===== src/rtl/dac_pkg.sv =====
// Shared constants, FSM state type and sample-to-DAC-code conversion for the dual DAC writer.
package dac_pkg;

  localparam int DAC_WIDTH = 14;
  localparam logic [DAC_WIDTH-1:0] DAC_MIDSCALE = 14'h2000;
  localparam logic [DAC_WIDTH-1:0] DAC_SMIN = {1'b1, {(DAC_WIDTH-1){1'b0}}};
  localparam logic [DAC_WIDTH-1:0] DAC_SMAX = {1'b0, {(DAC_WIDTH-1){1'b1}}};

  typedef enum logic [1:0] {
    OFF   = 2'd0,
    PRIME = 2'd1,
    RUN   = 2'd2
  } dac_state_t;

  // Two's complement in, offset binary out; negation saturates the one unrepresentable value.
  function automatic logic [DAC_WIDTH-1:0] to_offset_bin(input logic [DAC_WIDTH-1:0] s,
                                                         input logic invert);
    logic [DAC_WIDTH-1:0] v;
    if (!invert)
      v = s;
    else if (s == DAC_SMIN)
      v = DAC_SMAX;
    else
      v = -s;
    return {~v[DAC_WIDTH-1], v[DAC_WIDTH-2:0]};
  endfunction

endpackage


===== src/rtl/dac_fifo2.sv =====
// Two-entry FIFO with flush; head is visible combinationally on pop_dat, writes land next edge.
// Backpressure: push while full is dropped unless a pop shares the cycle; flush beats push and pop.
module dac_fifo2 #(
  parameter int DW = 28
) (
  input  logic          clk,
  input  logic          rst,
  input  logic          flush,
  input  logic          push,
  input  logic [DW-1:0] push_dat,
  input  logic          pop,
  output logic [DW-1:0] pop_dat,
  output logic [1:0]    occupancy,
  output logic          empty,
  output logic          full
);

  logic [DW-1:0] mem_q [2];
  logic          wr_ptr_q;
  logic          rd_ptr_q;
  logic [1:0]    cnt_q;
  logic          do_push;
  logic          do_pop;

  assign empty     = (cnt_q == 2'd0);
  assign full      = (cnt_q == 2'd2);
  assign occupancy = cnt_q;
  assign pop_dat   = mem_q[rd_ptr_q];
  assign do_pop    = pop & ~empty;
  assign do_push   = push & (~full | do_pop);

  always_ff @(posedge clk) begin
    if (do_push && !flush)
      mem_q[wr_ptr_q] <= push_dat;
  end

  always_ff @(posedge clk) begin
    if (rst || flush) begin
      wr_ptr_q <= 1'b0;
      rd_ptr_q <= 1'b0;
      cnt_q    <= 2'd0;
    end else begin
      if (do_push)
        wr_ptr_q <= ~wr_ptr_q;
      if (do_pop)
        rd_ptr_q <= ~rd_ptr_q;
      cnt_q <= cnt_q + {1'b0, do_push} - {1'b0, do_pop};
    end
  end

endmodule


===== src/rtl/dac_dual_writer.sv =====
// Dual DAC writer: sample pairs -> 2-deep FIFO -> paced offset-binary DA/DB plus write clock.
// First pair appears DIV cycles after RUN entry; o_ready low while off or FIFO full.
// Define DAC_RAMP_EN to add the i_ramp_sel test-ramp source.
module dac_dual_writer
  import dac_pkg::*;
#(
  parameter int WIDTH  = DAC_WIDTH,
  parameter int DIV    = 10,
  parameter bit INVERT = 1'b0
) (
  input  logic             i_clock,
  input  logic             i_RESET,
  input  logic             i_enable,
  input  logic             i_valid,
  output logic             o_ready,
  input  logic [WIDTH-1:0] i_dataA,
  input  logic [WIDTH-1:0] i_dataB,
`ifdef DAC_RAMP_EN
  input  logic             i_ramp_sel,
`endif
  output logic [WIDTH-1:0] o_DA,
  output logic [WIDTH-1:0] o_DB,
  output logic             o_dac_clk,
  output logic             o_underrun
);

  localparam int CW = $clog2(DIV);
  localparam logic [CW-1:0] CNT_LAST = CW'(DIV - 1);
  localparam logic [CW-1:0] CNT_HALF = CW'(DIV / 2);

  dac_state_t         state_q, state_d;
  logic [CW-1:0]      cnt_q, cnt_d;
  logic               dac_clk_d;
  logic               tick;
  logic               ramp_on;
  logic               fifo_push, fifo_pop, fifo_flush, fifo_empty, fifo_full;
  logic [1:0]         fifo_occ;
  logic [2*WIDTH-1:0] fifo_wr_dat, fifo_rd_dat;
  logic               load;
  logic [WIDTH-1:0]   load_a, load_b;

`ifdef DAC_RAMP_EN
  logic [WIDTH-1:0]   ramp_q;
  assign ramp_on = i_ramp_sel;

  always_ff @(posedge i_clock) begin
    if (i_RESET)
      ramp_q <= '0;
    else if (tick && ramp_on)
      ramp_q <= ramp_q + WIDTH'(1);
  end
`else
  assign ramp_on = 1'b0;
`endif

  assign o_ready     = (state_q != OFF) & ~fifo_full;
  assign tick        = (state_q == RUN) & (cnt_q == CNT_LAST) & i_enable;
  assign fifo_flush  = (state_d == OFF);
  assign fifo_push   = i_valid & o_ready;
  assign fifo_pop    = tick & ~ramp_on;
  // Conversion happens on the way in so the FIFO holds ready-to-drive codes.
  assign fifo_wr_dat = {to_offset_bin(i_dataA, INVERT), to_offset_bin(i_dataB, INVERT)};

  dac_fifo2 #(.DW(2*WIDTH)) u_fifo (
    .clk       (i_clock),
    .rst       (i_RESET),
    .flush     (fifo_flush),
    .push      (fifo_push),
    .push_dat  (fifo_wr_dat),
    .pop       (fifo_pop),
    .pop_dat   (fifo_rd_dat),
    .occupancy (fifo_occ),
    .empty     (fifo_empty),
    .full      (fifo_full)
  );

  always_comb begin
    state_d = state_q;
    cnt_d   = '0;
    case (state_q)
      OFF:     if (i_enable) state_d = PRIME;
      PRIME:   if (fifo_occ != 2'd0) state_d = RUN;
      RUN:     cnt_d = (cnt_q == CNT_LAST) ? '0 : cnt_q + CW'(1);
      default: state_d = OFF;
    endcase
    if (!i_enable) begin
      state_d = OFF;
      cnt_d   = '0;
    end
    // Registered from next-state so the clock phase lines up with cnt_q.
    dac_clk_d = (state_d == RUN) && (cnt_d >= CNT_HALF);
  end

  always_comb begin
    load   = tick & ~ramp_on & ~fifo_empty;
    load_a = fifo_rd_dat[2*WIDTH-1:WIDTH];
    load_b = fifo_rd_dat[WIDTH-1:0];
`ifdef DAC_RAMP_EN
    if (tick && ramp_on) begin
      load   = 1'b1;
      load_a = ramp_q;
      load_b = ~ramp_q;
    end
`endif
  end

  always_ff @(posedge i_clock) begin
    if (i_RESET) begin
      state_q    <= OFF;
      cnt_q      <= '0;
      o_dac_clk  <= 1'b0;
      o_DA       <= DAC_MIDSCALE;
      o_DB       <= DAC_MIDSCALE;
      o_underrun <= 1'b0;
    end else begin
      state_q   <= state_d;
      cnt_q     <= cnt_d;
      o_dac_clk <= dac_clk_d;
      if (tick && !ramp_on && fifo_empty)
        o_underrun <= 1'b1;
      if (state_d == OFF) begin
        o_DA <= DAC_MIDSCALE;
        o_DB <= DAC_MIDSCALE;
      end else if (load) begin
        o_DA <= load_a;
        o_DB <= load_b;
      end
    end
  end

endmodule


===== config.mk =====
export PLATFORM = ihp-sg13g2
export DESIGN_NAME = dac_dual_writer
export DESIGN_NICKNAME = d
export VERILOG_FILES = /design/src/rtl/dac_pkg.sv /design/src/rtl/dac_fifo2.sv /design/src/rtl/dac_dual_writer.sv
export SDC_FILE = /design/constraint.sdc
export NUM_CORES = 1
export LEC_CHECK = 0
export BUFFER_PORTS_ARGS = -buffer_cell sg13g2_buf_4
export CAP_MARGIN = 25
export CORE_MARGIN = 20
export CORE_UTILIZATION = 50
export DETAILED_ROUTE_END_ITERATION = 8
export PLACE_DENSITY = 0.74
export SYNTH_ARGS = -nofsm -noshare
export SYNTH_HDL_FRONTEND = slang
export SYNTH_SLANG_ARGS = --single-unit

===== constraint.sdc =====
create_clock -name i_clock -period 1.3 [get_ports i_clock]
set_clock_uncertainty 0.15 [all_clocks]
set_input_delay 0.13 -clock i_clock [delete_from_list [all_inputs] [get_ports i_clock]]
set_output_delay 0.13 -clock i_clock [all_outputs]
set_load 0.02 [all_outputs]

* After elaboration in Yosys (flattened, before gate mapping)
Memories as Yosys holds them, arrays and structs flattened. A register that Yosys moved wholly into a read port is not among the register bits.
Index checks and enable logic that the tools add are counted.
W data, S select, Z words.
** Storage, ports and cells
- Logic and storage cells :: 49
- Register bits after elaboration :: 12
- Output and inout port bits :: 31
- Memories kept :: 1
- Bits of input ports :: 32
- Memory bits (writable) :: 56
** Cells by class
- Equal/unequal tests :: 5
- Add/sub/neg operators :: 3
- Mux-type cells :: 8
- Reductions and logical operators :: 11
- Bitwise gates (word level) :: 13
- Order comparisons :: 1
** Memory list
- u_fifo.mem_q :: words 2, width 28, rd ports 1, clocked after memory_dff 1, write ports 1, line dac_fifo2.sv:18 : logic [DW-1:0] mem_q [2];
** Operators with widths (number)
- $mux W4 :: 3
- $and A1 B1 Y1 :: 6
- $eq A2 B2 Y1 const B :: 3
- $logic_not A2 Y1 :: 3
- $not A1 Y1 :: 6
- $pmux W2 S3 :: 1
- $add A4 B1 Y4 const B :: 1
- $eq A4 B4 Y1 const B :: 1
- $ge A4 B3 Y1 const B :: 1
- $mux W2 :: 2
- $reduce_bool A2 Y1 :: 2
- $logic_and A1 B1 Y1 :: 3
- $add A2 B1 Y2 :: 1
- $eq A2 B1 Y1 const B :: 1
- $mux W1 :: 2
- $reduce_or A2 Y1 :: 1
- $sub A2 B1 Y2 :: 1
- $logic_not A1 Y1 :: 1
- $logic_or A1 B1 Y1 :: 1
- $or A1 B1 Y1 :: 1

* Longest topological paths before layout
Gate-level depths: netlist of the first run.
- Depth in word-level cells :: 9
- Mapped depth :: 6

* By module
From an unflattened synthesis of the first run, not the netlist that was laid out.
** Second synthesis, totals
- Cells, all modules :: 415
- Area total of the unflattened synthesis :: 8756.3 µm²
** By module, submodules not included
- dac_fifo2 :: instances 1, cells an instance 182, area an instance 5018.6 µm², seq. area each 2988.3 µm²
- dac_dual_writer :: instances 1, cells an instance 233, area an instance 3737.7 µm², seq. area each 1763.6 µm²

* Worst setup path after synthesis of the first run
No wires, ideal clock.
- Path kind :: flip-flop to flip-flop
- Start point :: reg state_q[0]
- End point :: reg o_DA[13]
- Stages on the path, launching flop included :: 6
- Arrival time :: 950 ps
- Path slack :: 80 ps
- Library setup time :: 120 ps
- Path buffers :: 1
- Required time :: 1030 ps
- Cell sequence :: dfrbpq_1 -> nand2b_2 -> nor4_2 -> buf_8 -> mux2_1 -> or2_1
** Between the ends
- Cells in the longest elaborated chain, start to end :: 5
** Ends and longest elaborated chain
- start, declared :: line dac_dual_writer.sv:31 : dac_state_t state_q, state_d;
- start signal, assigned :: line dac_dual_writer.sv:116 : state_q <= state_d;
- $eq A2 B2 Y1, or another cell as far along :: line dac_dual_writer.sv:57, dac_dual_writer.sv:80
- $pmux W2 S3 :: line dac_dual_writer.sv:80 : case (state_q)
- $mux W2 :: line dac_dual_writer.sv:86 : if (!i_enable) begin
- $logic_not A2 Y1 :: line dac_dual_writer.sv:121 : if (state_d == OFF) begin
- $reduce_or A2 Y1 (no line)
- end signal, assigned :: line dac_dual_writer.sv:125 : o_DA <= load_a;
- end, declared :: line dac_dual_writer.sv:21 : output logic [WIDTH-1:0] o_DA,
Several ways; a longest one is shown, not always the timed one.
A chain may end at the register's enable or synchronous reset.

* Worst setup path in the final report of the first run
- Start point :: reg cnt_q[2]
- End point :: reg o_DB[6]
** Between the ends
- Cells in the longest elaborated chain, start to end :: 4
** Ends and longest elaborated chain
- start, declared :: line dac_dual_writer.sv:32 : logic [CW-1:0] cnt_q, cnt_d;
- start signal, assigned :: line dac_dual_writer.sv:117 : cnt_q <= cnt_d;
- $eq A4 B4 Y1 :: line dac_dual_writer.sv:57 : assign tick = (state_q == RUN) & (cnt_q == CNT_LAST) & i_enable;
- $and A1 B1 Y1 (2 in a row) :: line dac_dual_writer.sv:57
- $and A1 B1 Y1 :: line dac_dual_writer.sv:95 : load = tick & ~ramp_on & ~fifo_empty;
- end signal, assigned :: line dac_dual_writer.sv:126 : o_DB <= load_b;
- end, declared :: line dac_dual_writer.sv:22 : output logic [WIDTH-1:0] o_DB,
No other way between the ends.

==> flow_metrics.tcl, run 1 <==
set metrics [dict create \
    synth.cell_area_um2 8060 \
    cp-end-kind "flip-flop" \
    slew_violations 0 \
    cts_num_sinks 96 \
    grt_start_max_net_pins 17 \
    die_w_um 167 \
    yosysSeqAreaShare_pct 58.4 \
    period_needed_ns 1.26 \
    holdPathStages 6 \
    cp_max_fo 5 \
    worst_slack_ns 0.0434 \
    violations "max-fanout violations" \
    synth.area.top_cells "dfrbpq_1, mux2_1, nor3_2, nor2_1, nor2_2" \
    min_to "o_DB[10]$_SDFFE_PP0P_" \
    rr_startpoint "cnt_q[2]$_SDFF_PP0_" \
    core_um2 15300 \
    crit_slowest_cell "nor4_2" \
    multiInputGateArea_um2 3000 \
    root_buffer "buf_4" \
    port_buffers 62 \
    initial_core_util_pct 52.6 \
    drv_cap 0 \
    dp_slack_ns 0.0200 \
    r2r_slack_ns 0.04 \
    clkSlewWorstSetupHoldPaths_ns 0.04 \
    wl_per_cell_um 23.2 \
    grt_usage_pct 6.71 \
    dr.first_iter.drc_count 107 \
    regArea_um2 4700 \
    cts_made_buffers 17 \
    r2r_cells 6 \
    critPathRequiredTime_ns 1.36 \
    metal3WireLength_mm 5.66 \
    synth-compound-area-share_pct 2.05 \
    synthMuxAreaShare_pct 19.4 \
    antennaDiodeCount 0 \
    synth_cells 347 \
    synth_top_cell_by_area "dfrbpq_1" \
    critPathLaunchType "flip-flop" \
    hpwl_mm 9.97 \
    core.rowCount 32 \
    clock_path_buffers 2 \
    area_delta_synth_final_pct 34.2 \
    vias_per_cell 5.10 \
    max_freq_mhz 796 \
    ys_seq_elements 96 \
    die-area_um2 27900 \
    clk-insertion-delay-late_ns 0.34 \
    grt_pass1_vias 3213 \
    cellLeakagePower_nw 369 \
    synth_xor_xnor_area_share_pct 0.721 \
    drc_errors 0 \
    yosys.area_share.simple_pct 14.9 \
    routed_wl_mm 13.4 \
    taps 0 \
    status "complete, but fails checks" \
    fin_nets 613 \
    critical_path_arrival_ns 1.31 \
    antenna_found_initial 0 \
    relSlewSlack_pct 92.2 \
    drv_fanout 1 \
    antenna_left 0 \
    hp-start "i_enable" \
    vias 2955 \
    overflow 0 \
    final_common_cell "tiehi" \
    ir_worst_vdd_uv 22600 \
    fin_hold_ws_ns 0.0754 \
    hold_viol 0 \
    synth_cell_types 32 \
    tightestPinTransition_ns 0.195 \
    critical_path_class "reg -> reg" \
    htreeDepth 4 \
    pwr_density_cell_nw_per_um2 601 \
    post-route-period-util_pct 96.7 \
    slowest_delay_ns 0.22 \
    hold_class "in -> reg" \
    r2r-end "o_DB[6]$_SDFFE_PP0P_" \
    die_h_um 167 \
    synth_comb_area_leader "multiplexers" \
    ios 63 \
    metal2_length_mm 7.66 \
    grt_pass1_wl_mm 21.2 \
    nFillCells 650 \
    first_pass_iters 4 \
    drive_gt1_share_pct 27.5 \
    crit_chain "nand2b_2 > nor4_2 > buf_4 > buf_1 > nor2_2 > nor3_2" \
    routed-wl-metal4_um 92 \
    cts_tree "built" \
    syn_area_per_cell_um2 23.2 \
    yosys_warnings 1 \
    final_cell_mix "tiehi, dfrbpq_1, mux2_1" \
    finalSetupViolations 0 \
    yosys.area.top_type_share_pct 58.4 \
    place_congestion 0.491 \
]
-- through the flow --
step	instance area [um2]	cells	utilization [%]	power, mW	TNS, ns
floorplan	8750	442	-	4.72	0
global placement	9800	522	63.9	4.84	0
detailed placement	9800	522	63.9	4.86	0
CTS	10700	570	69.8	6.54	0
global route	10800	579	70.5	6.70	-0.231
finish	10800	579	70.5	6.50	0
-- worst max-delay path: cells and delay by family, from the launching register on --
kind / cells / cell delay [ns]
buf+inv: 2 / 0.27
simple gates: 4 / 0.50
flops: 1 / 0.20
-- flip-flops by register name, indices dropped and copies added (netlist names) --
register / flops
o_dac_clk: 1
u_fifo.rd_ptr_q: 1
u_fifo.occupancy: 2
state_q: 2
cnt_q: 4
u_fifo.wr_ptr_q: 1
u_fifo.mem_q: 56
o_DA: 14
o_DB: 14
o_underrun: 1
-- cells in the mapped netlist, drive strengths merged --
master  instances
dfrbpq         96
mux2           86
nor2           63
nor3           27
buf            20
o21ai          11
nand2b          8
inv             6
nand2           4
a21oi           3
and2            3
or2             3
xnor2           3
nand3           2
nand3b          2
nor2b           2
a21o            1
a221oi          1
a22oi           1
nand4           1
nor4            1
or4             1
tiehi           1
xor2            1
-- area by class of cell --
class | instances | area share [%]
inverters | 6 | 0.302
multi-input cells | 224 | 27.8
repair buffers | 140 | 18.3
clock buffers | 17 | 3.63
tie cells | 96 | 6.45
flip-flops and latches | 96 | 43.5
-- worst max path at each step --
stage | to | cells after the start | from | slack (ns)
floorplan | o_DA[13]$_SDFFE_PP1P_ | 5 | state_q[0]$_SDFF_PP0_ | 0.08
global placement | o_DA[10]$_SDFFE_PP0P_ | 6 | state_q[0]$_SDFF_PP0_ | 0.05
detailed placement | o_DB[5]$_SDFFE_PP0P_ | 6 | state_q[0]$_SDFF_PP0_ | 0.02
CTS | o_DB[5]$_SDFFE_PP0P_ | 6 | state_q[0]$_SDFF_PP0_ | 0.007
global route | o_DB[6]$_SDFFE_PP0P_ | 6 | cnt_q[2]$_SDFF_PP0_ | -0.03
finish | o_DB[6]$_SDFFE_PP0P_ | 6 | cnt_q[2]$_SDFF_PP0_ | 0.04
-- per-layer routing --
metal / global-route usage (%) / vias to the layer above / share of wire (%)
Metal3: 10.1 / 21 / 42
Metal4: 0 / 0 / 0.69
Metal1: - / 1636 / -
Metal5: 0 / - / 0
Metal2: 17.7 / 1298 / 57
-- report_power, final --
part	total, mW	internal, mW	switching, mW
Combinational	0.485	0.327	0.157
Clock	1.61	0.928	0.685
Sequential	4.40	4.32	0.0849
-- cell families after synthesis --
kind of cell           Yosys count
AO/OA/AOI/OAI                   17
XOR/XNOR                         4
buffers and inverters           26
flip-flops                      96
multiplexers                    86
other                            1
AND/OR/NAND/NOR                117
-- what timing repair did --
action                     4_1_cts  5_1_grt
hold buffers                    31        0
setup endpoints to repair        0       40
hold endpoints to repair        66        0
setup buffers                    0        9
resized for setup                0       12
Note: power is estimated with default switching activity, not from simulation.
==> inputs of run 2 (changes only) <==
==> constraint.sdc (replaced) <==
create_clock -name i_clock -period 1.3 [get_ports i_clock]
set_clock_uncertainty 0.15 [all_clocks]
set_input_delay 0 -clock i_clock [delete_from_list [all_inputs] [get_ports i_clock]]
set_output_delay 0 -clock i_clock [all_outputs]
set_load 0.02 [all_outputs]
==> run 2 against run 1 <==
The flow still finishes with violations (max-fanout violations). Utilization is 0.20 points lower. Setup slack better by 0.010 ns. First-iteration DRC count is 21% higher. Final area is 0.28% lower. Sequential power hardly changed. Largest power group unchanged.
==> flow_metrics.tcl, run 2 (same netlist as run 1, synthesis figures left out) <==
set metrics [dict create \
    status "complete, but fails checks" \
    violations "max-fanout violations" \
    place_congestion 0.488 \
    drv_cap 0 \
    hold_class "in -> reg" \
    p_switching_uw 933 \
    core_um2 15300 \
    largest-register "u_fifo.mem_q" \
    drc_errors 0 \
    grt_pass1_vias 3216 \
    p_clk_share_pct 24.8 \
    fin_util_pct 70.3 \
    antenna_left 0 \
    nFillCells 675 \
    die_h_um 167 \
    cts_num_sinks 96 \
    fin_nets 607 \
    hold_viol 0 \
    port_buffers 62 \
    die_w_um 167 \
    drive_gt1_share_pct 26.7 \
    ir_worst_vdd_uv 7580 \
    vias_per_cell 5.05 \
    max_freq_mhz 802 \
    relSlewSlack_pct 92.5 \
    antennaDiodeCount 0 \
    hpwl_mm 9.87 \
    cts_tree "built" \
    critPathLaunchType "flip-flop" \
    drv_fanout 1 \
    largest_register_ffs 56 \
    rsz0062_at_grt "true" \
    cp-end-kind "flip-flop" \
    grt_pass1_wl_mm 21.1 \
    first_pass_iters 4 \
    critical_path_arrival_ns 1.31 \
    stdcell_count 573 \
    critical_path_class "reg -> reg" \
    cellLeakagePower_nw 368 \
    cp_max_fo 7 \
    initial_core_util_pct 52.6 \
    htreeDepth 4 \
    grt_start_max_net_pins 17 \
    largestRegisters "u_fifo.mem_q (56), o_DA (14), o_DB (14)" \
    dr.first_iter.drc_count 129 \
    wl_per_cell_um 23.1 \
    finalSetupViolations 0 \
    slew_violations 0 \
    clkSlewWorstSetupHoldPaths_ns 0.03 \
    overflow 0 \
    post-route-period-util_pct 95.9 \
    routed_wl_mm 13.3 \
    critPathRequiredTime_ns 1.36 \
    root_buffer "buf_4" \
    area_delta_synth_final_pct 33.8 \
    final_common_cell "tiehi" \
    core.rowCount 32 \
    seq_power_share_pct 67.7 \
    p_int_mw 5.57 \
    clk-insertion-delay-late_ns 0.33 \
    period_needed_ns 1.25 \
    antenna_found_initial 0 \
    cts_made_buffers 17 \
    taps 0 \
    vias 2895 \
    final_cell_mix "tiehi, dfrbpq_1, mux2_1" \
    comb_power_share_pct 7.5 \
    fin_hold_ws_ns 0.0226 \
    ios 63 \
    tightestPinTransition_ns 0.189 \
    die-area_um2 27900 \
    dpl.cell_count 523 \
    swShare_pct 14.3 \
    grt_usage_pct 6.58 \
    pwr_density_cell_nw_per_um2 604 \
    clock_path_buffers 2 \
]
-- run 2: routing by layer --
metal	GRT usage [%]	wire, um	vias up
Metal5	0	0	-
Metal3	9.92	5320	12
Metal4	0	51	0
Metal2	17.3	7880	1259
Metal1	-	-	1624
-- run 2: layout make-up --
type | instances | area, um2 | area share [%]
inverters | 6 | 32.7 | 0.303
clock buffers | 17 | 392 | 3.64
flip-flops and latches | 96 | 4700 | 43.6
repair buffers | 134 | 1960 | 18.2
multi-input cells | 224 | 2990 | 27.8
tie cells | 96 | 697 | 6.46
-- run 2: path summary, 6_finish.rpt --
| kind | slack (ns) | to | depth (start not counted) | from |
|---|---|---|---|---|
| worst max-delay path | 0.05 | u_fifo.mem_q[0][15]$_DFFE_PP_ | 6 | state_q[0]$_SDFF_PP0_ |
| worst min-delay path | 0.02 | o_underrun$_SDFFE_PP0P_ | 3 | i_RESET |
| worst max register to register | 0.05 | u_fifo.mem_q[0][15]$_DFFE_PP_ | 6 | state_q[0]$_SDFF_PP0_ |
| worst min register to register | 0.14 | u_fifo.mem_q[1][13]$_DFFE_PP_ | 2 | u_fifo.mem_q[1][13]$_DFFE_PP_ |
-- run 2: through the flow --
| stage | setup TNS, ns | total power [mW] | cell area, um2 | worst slack (ns) |
|---|---|---|---|---|
| 2_1_floorplan | 0 | 4.72 | 8750 | 0.0800 |
| 3_3_place_gp | 0 | 4.85 | 9840 | 0.0470 |
| 3_5_place_dp | 0 | 4.86 | 9840 | 0.0293 |
| 4_1_cts | 0 | 6.55 | 10700 | 0.0142 |
| 5_1_grt | -0.0783 | 6.72 | 10800 | -0.0244 |
| 6_report | 0 | 6.51 | 10800 | 0.0539 |
-- run 2: power groups by stage --
stage	logic, mW	clock network, mW	registers, mW
3_5_place_dp	0.417	0	4.45
6_report	0.486	1.62	4.40
2_1_floorplan	0.310	0	4.41
3_3_place_gp	0.410	0	4.44
4_1_cts	0.481	1.67	4.40
5_1_grt	0.532	1.76	4.42
-- run 2: worst max-delay path: stages (launching register included) --
cell,delay [ns]
dfrbpq_1,0.21
xor2_1,0.15
nand3_1,0.13
nor2_2,0.10
buf_2,0.13
buf_8,0.10
mux2_1,0.16
-- run 2: timing repair --
action,4_1_cts,5_1_grt
setup buffers,0,2
hold endpoints to repair,78,0
setup endpoints to repair,0,18
resized for setup,0,5
hold buffers,31,0
==> inputs of run 3 (changes only) <==
--- a/config.mk
+++ b/config.mk
@@ -7,10 +7,13 @@
 export LEC_CHECK = 0
 export BUFFER_PORTS_ARGS = -buffer_cell sg13g2_buf_4
 export CAP_MARGIN = 25
+export CELL_PAD_IN_SITES_DETAIL_PLACEMENT = 1
+export CELL_PAD_IN_SITES_GLOBAL_PLACEMENT = 2
 export CORE_MARGIN = 20
-export CORE_UTILIZATION = 50
+export CORE_UTILIZATION = 38
 export DETAILED_ROUTE_END_ITERATION = 8
-export PLACE_DENSITY = 0.74
+export HOLD_SLACK_MARGIN = 0.03
+export PLACE_DENSITY = 0.76
 export SYNTH_ARGS = -nofsm -noshare
 export SYNTH_HDL_FRONTEND = slang
 export SYNTH_SLANG_ARGS = --single-unit
==> constraint.sdc (replaced) <==
create_clock -name i_clock -period 1.3 [get_ports i_clock]
set_clock_uncertainty 0.15 [all_clocks]
set_input_delay 0 -clock i_clock [delete_from_list [all_inputs] [get_ports i_clock]]
set_output_delay 0 -clock i_clock [all_outputs]
set_load 0.05 [all_outputs]
==> run 3 against run 2 <==
The run still ends with max-fanout violations unresolved. Clock power grew 67%. Utilization decreased by 16 points. Total power increased by 17%. Final area grew 3.4%. First-iteration DRC count is 53% lower. Largest power group unchanged. Largest cell class unchanged.
==> flow_metrics.tcl, run 3 (same netlist as run 1, synthesis figures left out) <==
set metrics [dict create \
    slowest_delay_ns 0.31 \
    cts_num_sinks 96 \
    comb_power_share_pct 6.4 \
    largest_register_ffs 56 \
    fin_hold_ws_ns 0.0658 \
    clkSlewWorstSetupHoldPaths_ns 0.03 \
    critPathRequiredTime_ns 1.33 \
    hp-start "i_RESET" \
    crit_chain "nand2b_2 > or4_1 > buf_8 > buf_4 > nor2_1 > nor3_2" \
    crit_slowest_cell "or4_1" \
    grt_pass1_wl_mm 22.6 \
    cts_tree "built" \
    max_freq_mhz 799 \
    vias_per_cell 5.07 \
    dp_slack_ns 0.000589 \
    root_buffer "buf_8" \
    cp_max_fo 5 \
    initial_core_util_pct 39.6 \
    overflow 0 \
    vias 2920 \
    core.rowCount 37 \
    relSlewSlack_pct 91.4 \
    rsz0062_at_grt "false" \
    rr_startpoint "cnt_q[2]$_SDFF_PP0_" \
    final_common_cell "tiehi" \
    place_area_um2 9790 \
    p_clk_share_pct 35.5 \
    status "complete, but fails checks" \
    drive_gt1_share_pct 27.4 \
    cp_num_buf_inv 2 \
    hpwl_mm 11.0 \
    die_h_um 186 \
    fin_setup_tns_ns 0 \
    fin_area_um2 11100 \
    clock_path_buffers 2 \
    routed_wl_mm 14.5 \
    use_metal4_pct 0 \
    post-route-period-util_pct 96.2 \
    use_metal3_pct 9.20 \
    worst_slack_ns 0.0491 \
    period_needed_ns 1.25 \
    grt.busiest_layer "Metal2" \
    grt_pass1_vias 3284 \
    port_buffers 62 \
    antennaDiodeCount 0 \
    dpl.cell_count 524 \
    violations "max-fanout violations" \
    stdcell_count 576 \
    drv_fanout 1 \
    drv_cap 0 \
    r2r_slack_ns 0.05 \
    antenna_found_initial 0 \
    core_um2 20300 \
    seq_power_share_pct 58.1 \
    hold_viol 0 \
    largest-register "u_fifo.mem_q" \
    finalSetupViolations 0 \
    drc_errors 0 \
    area_delta_synth_final_pct 38.3 \
    hold_class "in -> reg" \
    startpoint "cnt_q[2]$_SDFF_PP0_" \
    swShare_pct 14.5 \
    grt_usage_pct 5.93 \
    taps 0 \
    critical_path_arrival_ns 1.28 \
    cellLeakagePower_nw 615 \
    die-area_um2 34500 \
    critical_path_class "reg -> reg" \
    grtUsagemetal2_pct 15.2 \
    pwr_density_cell_nw_per_um2 682 \
    die_w_um 186 \
    tightestPinTransition_ns 0.217 \
    place_congestion 0.490 \
    dr.first_iter.drc_count 61 \
    clk-insertion-delay-late_ns 0.29 \
    largestRegisters "u_fifo.mem_q (56), o_DA (14), o_DB (14)" \
    grt_start_max_net_pins 17 \
    first_pass_iters 4 \
    cp_top_family "simple AND/OR/NAND/NOR gates" \
    p_int_mw 6.49 \
    final_cell_mix "tiehi, dfrbpq_1, mux2_1" \
    wl_per_cell_um 25.1 \
    slew_violations 0 \
    htreeDepth 4 \
    ios 63 \
    critPathLaunchType "flip-flop" \
    p_switching_mw 1.10 \
    antenna_left 0 \
    cp-end-kind "flip-flop" \
    fin_nets 610 \
    cts_made_buffers 17 \
    ir_worst_vdd_uv 7910 \
]
==> run 3: changes by cell type in the layout (fill, tap and decap cells not counted), sizes merged <==
cell  previous run  this run
buf            120       123
==> run 3: area by class of cell <==
cell class | count | area [um2]
Tie cell | 96 | 697
Fill cell | 1233 | 9200
Clock buffer | 17 | 749
Sequential cell | 96 | 4710
Multi-Input combinational cell | 224 | 2990
Timing Repair Buffer | 137 | 1960
Inverter | 6 | 32.7
==> run 3: worst paths after layout <==
path / to / cells past startpoint
setup / recovery: o_DB[0]$_SDFFE_PP0P_ / 6
hold / removal: o_underrun$_SDFFE_PP0P_ / 3
setup reg to reg: o_DB[0]$_SDFFE_PP0P_ / 6
hold reg to reg: o_underrun$_SDFFE_PP0P_ / 2
==> run 3: power groups by stage <==
stage / logic, mW / registers, mW / clock network (mW)
2_1_floorplan: 0.312 / 4.41 / 0
3_3_place_gp: 0.416 / 4.44 / 0
3_5_place_dp: 0.423 / 4.45 / 0
4_1_cts: 0.489 / 4.41 / 2.75
5_1_grt: 0.535 / 4.43 / 2.86
6_report: 0.487 / 4.41 / 2.70
==> run 3: per-stage QoR <==
step | util, % | total power [mW]
floorplan | - | 4.73
global placement | 48.1 | 4.86
detailed placement | 48.1 | 4.87
CTS | 54.3 | 7.66
global route | 54.8 | 7.83
finish | 54.8 | 7.60
==> run 3: worst reg2reg max path: stages (launching register included) <==
cell and delay, ns:
dfrbpq_2 0.19, nand2b_2 0.15, or4_1 0.31, buf_8 0.12, buf_4 0.08, nor2_1 0.09
nor3_2 0.04
==> run 3: timing repair <==
item,in CTS,in global routing
gates resized for setup,2,11
pin swaps,1,5
hold endpoints to repair,70,0
hold buffers,31,0
setup endpoints to repair,8,63
setup buffers,0,4
==> run 3: routing by layer <==
layer   part of all wire, %  wire length, um
Metal4                 0.50               73
Metal3                   42             6120
Metal5                    0                0
Metal2                   57             8280
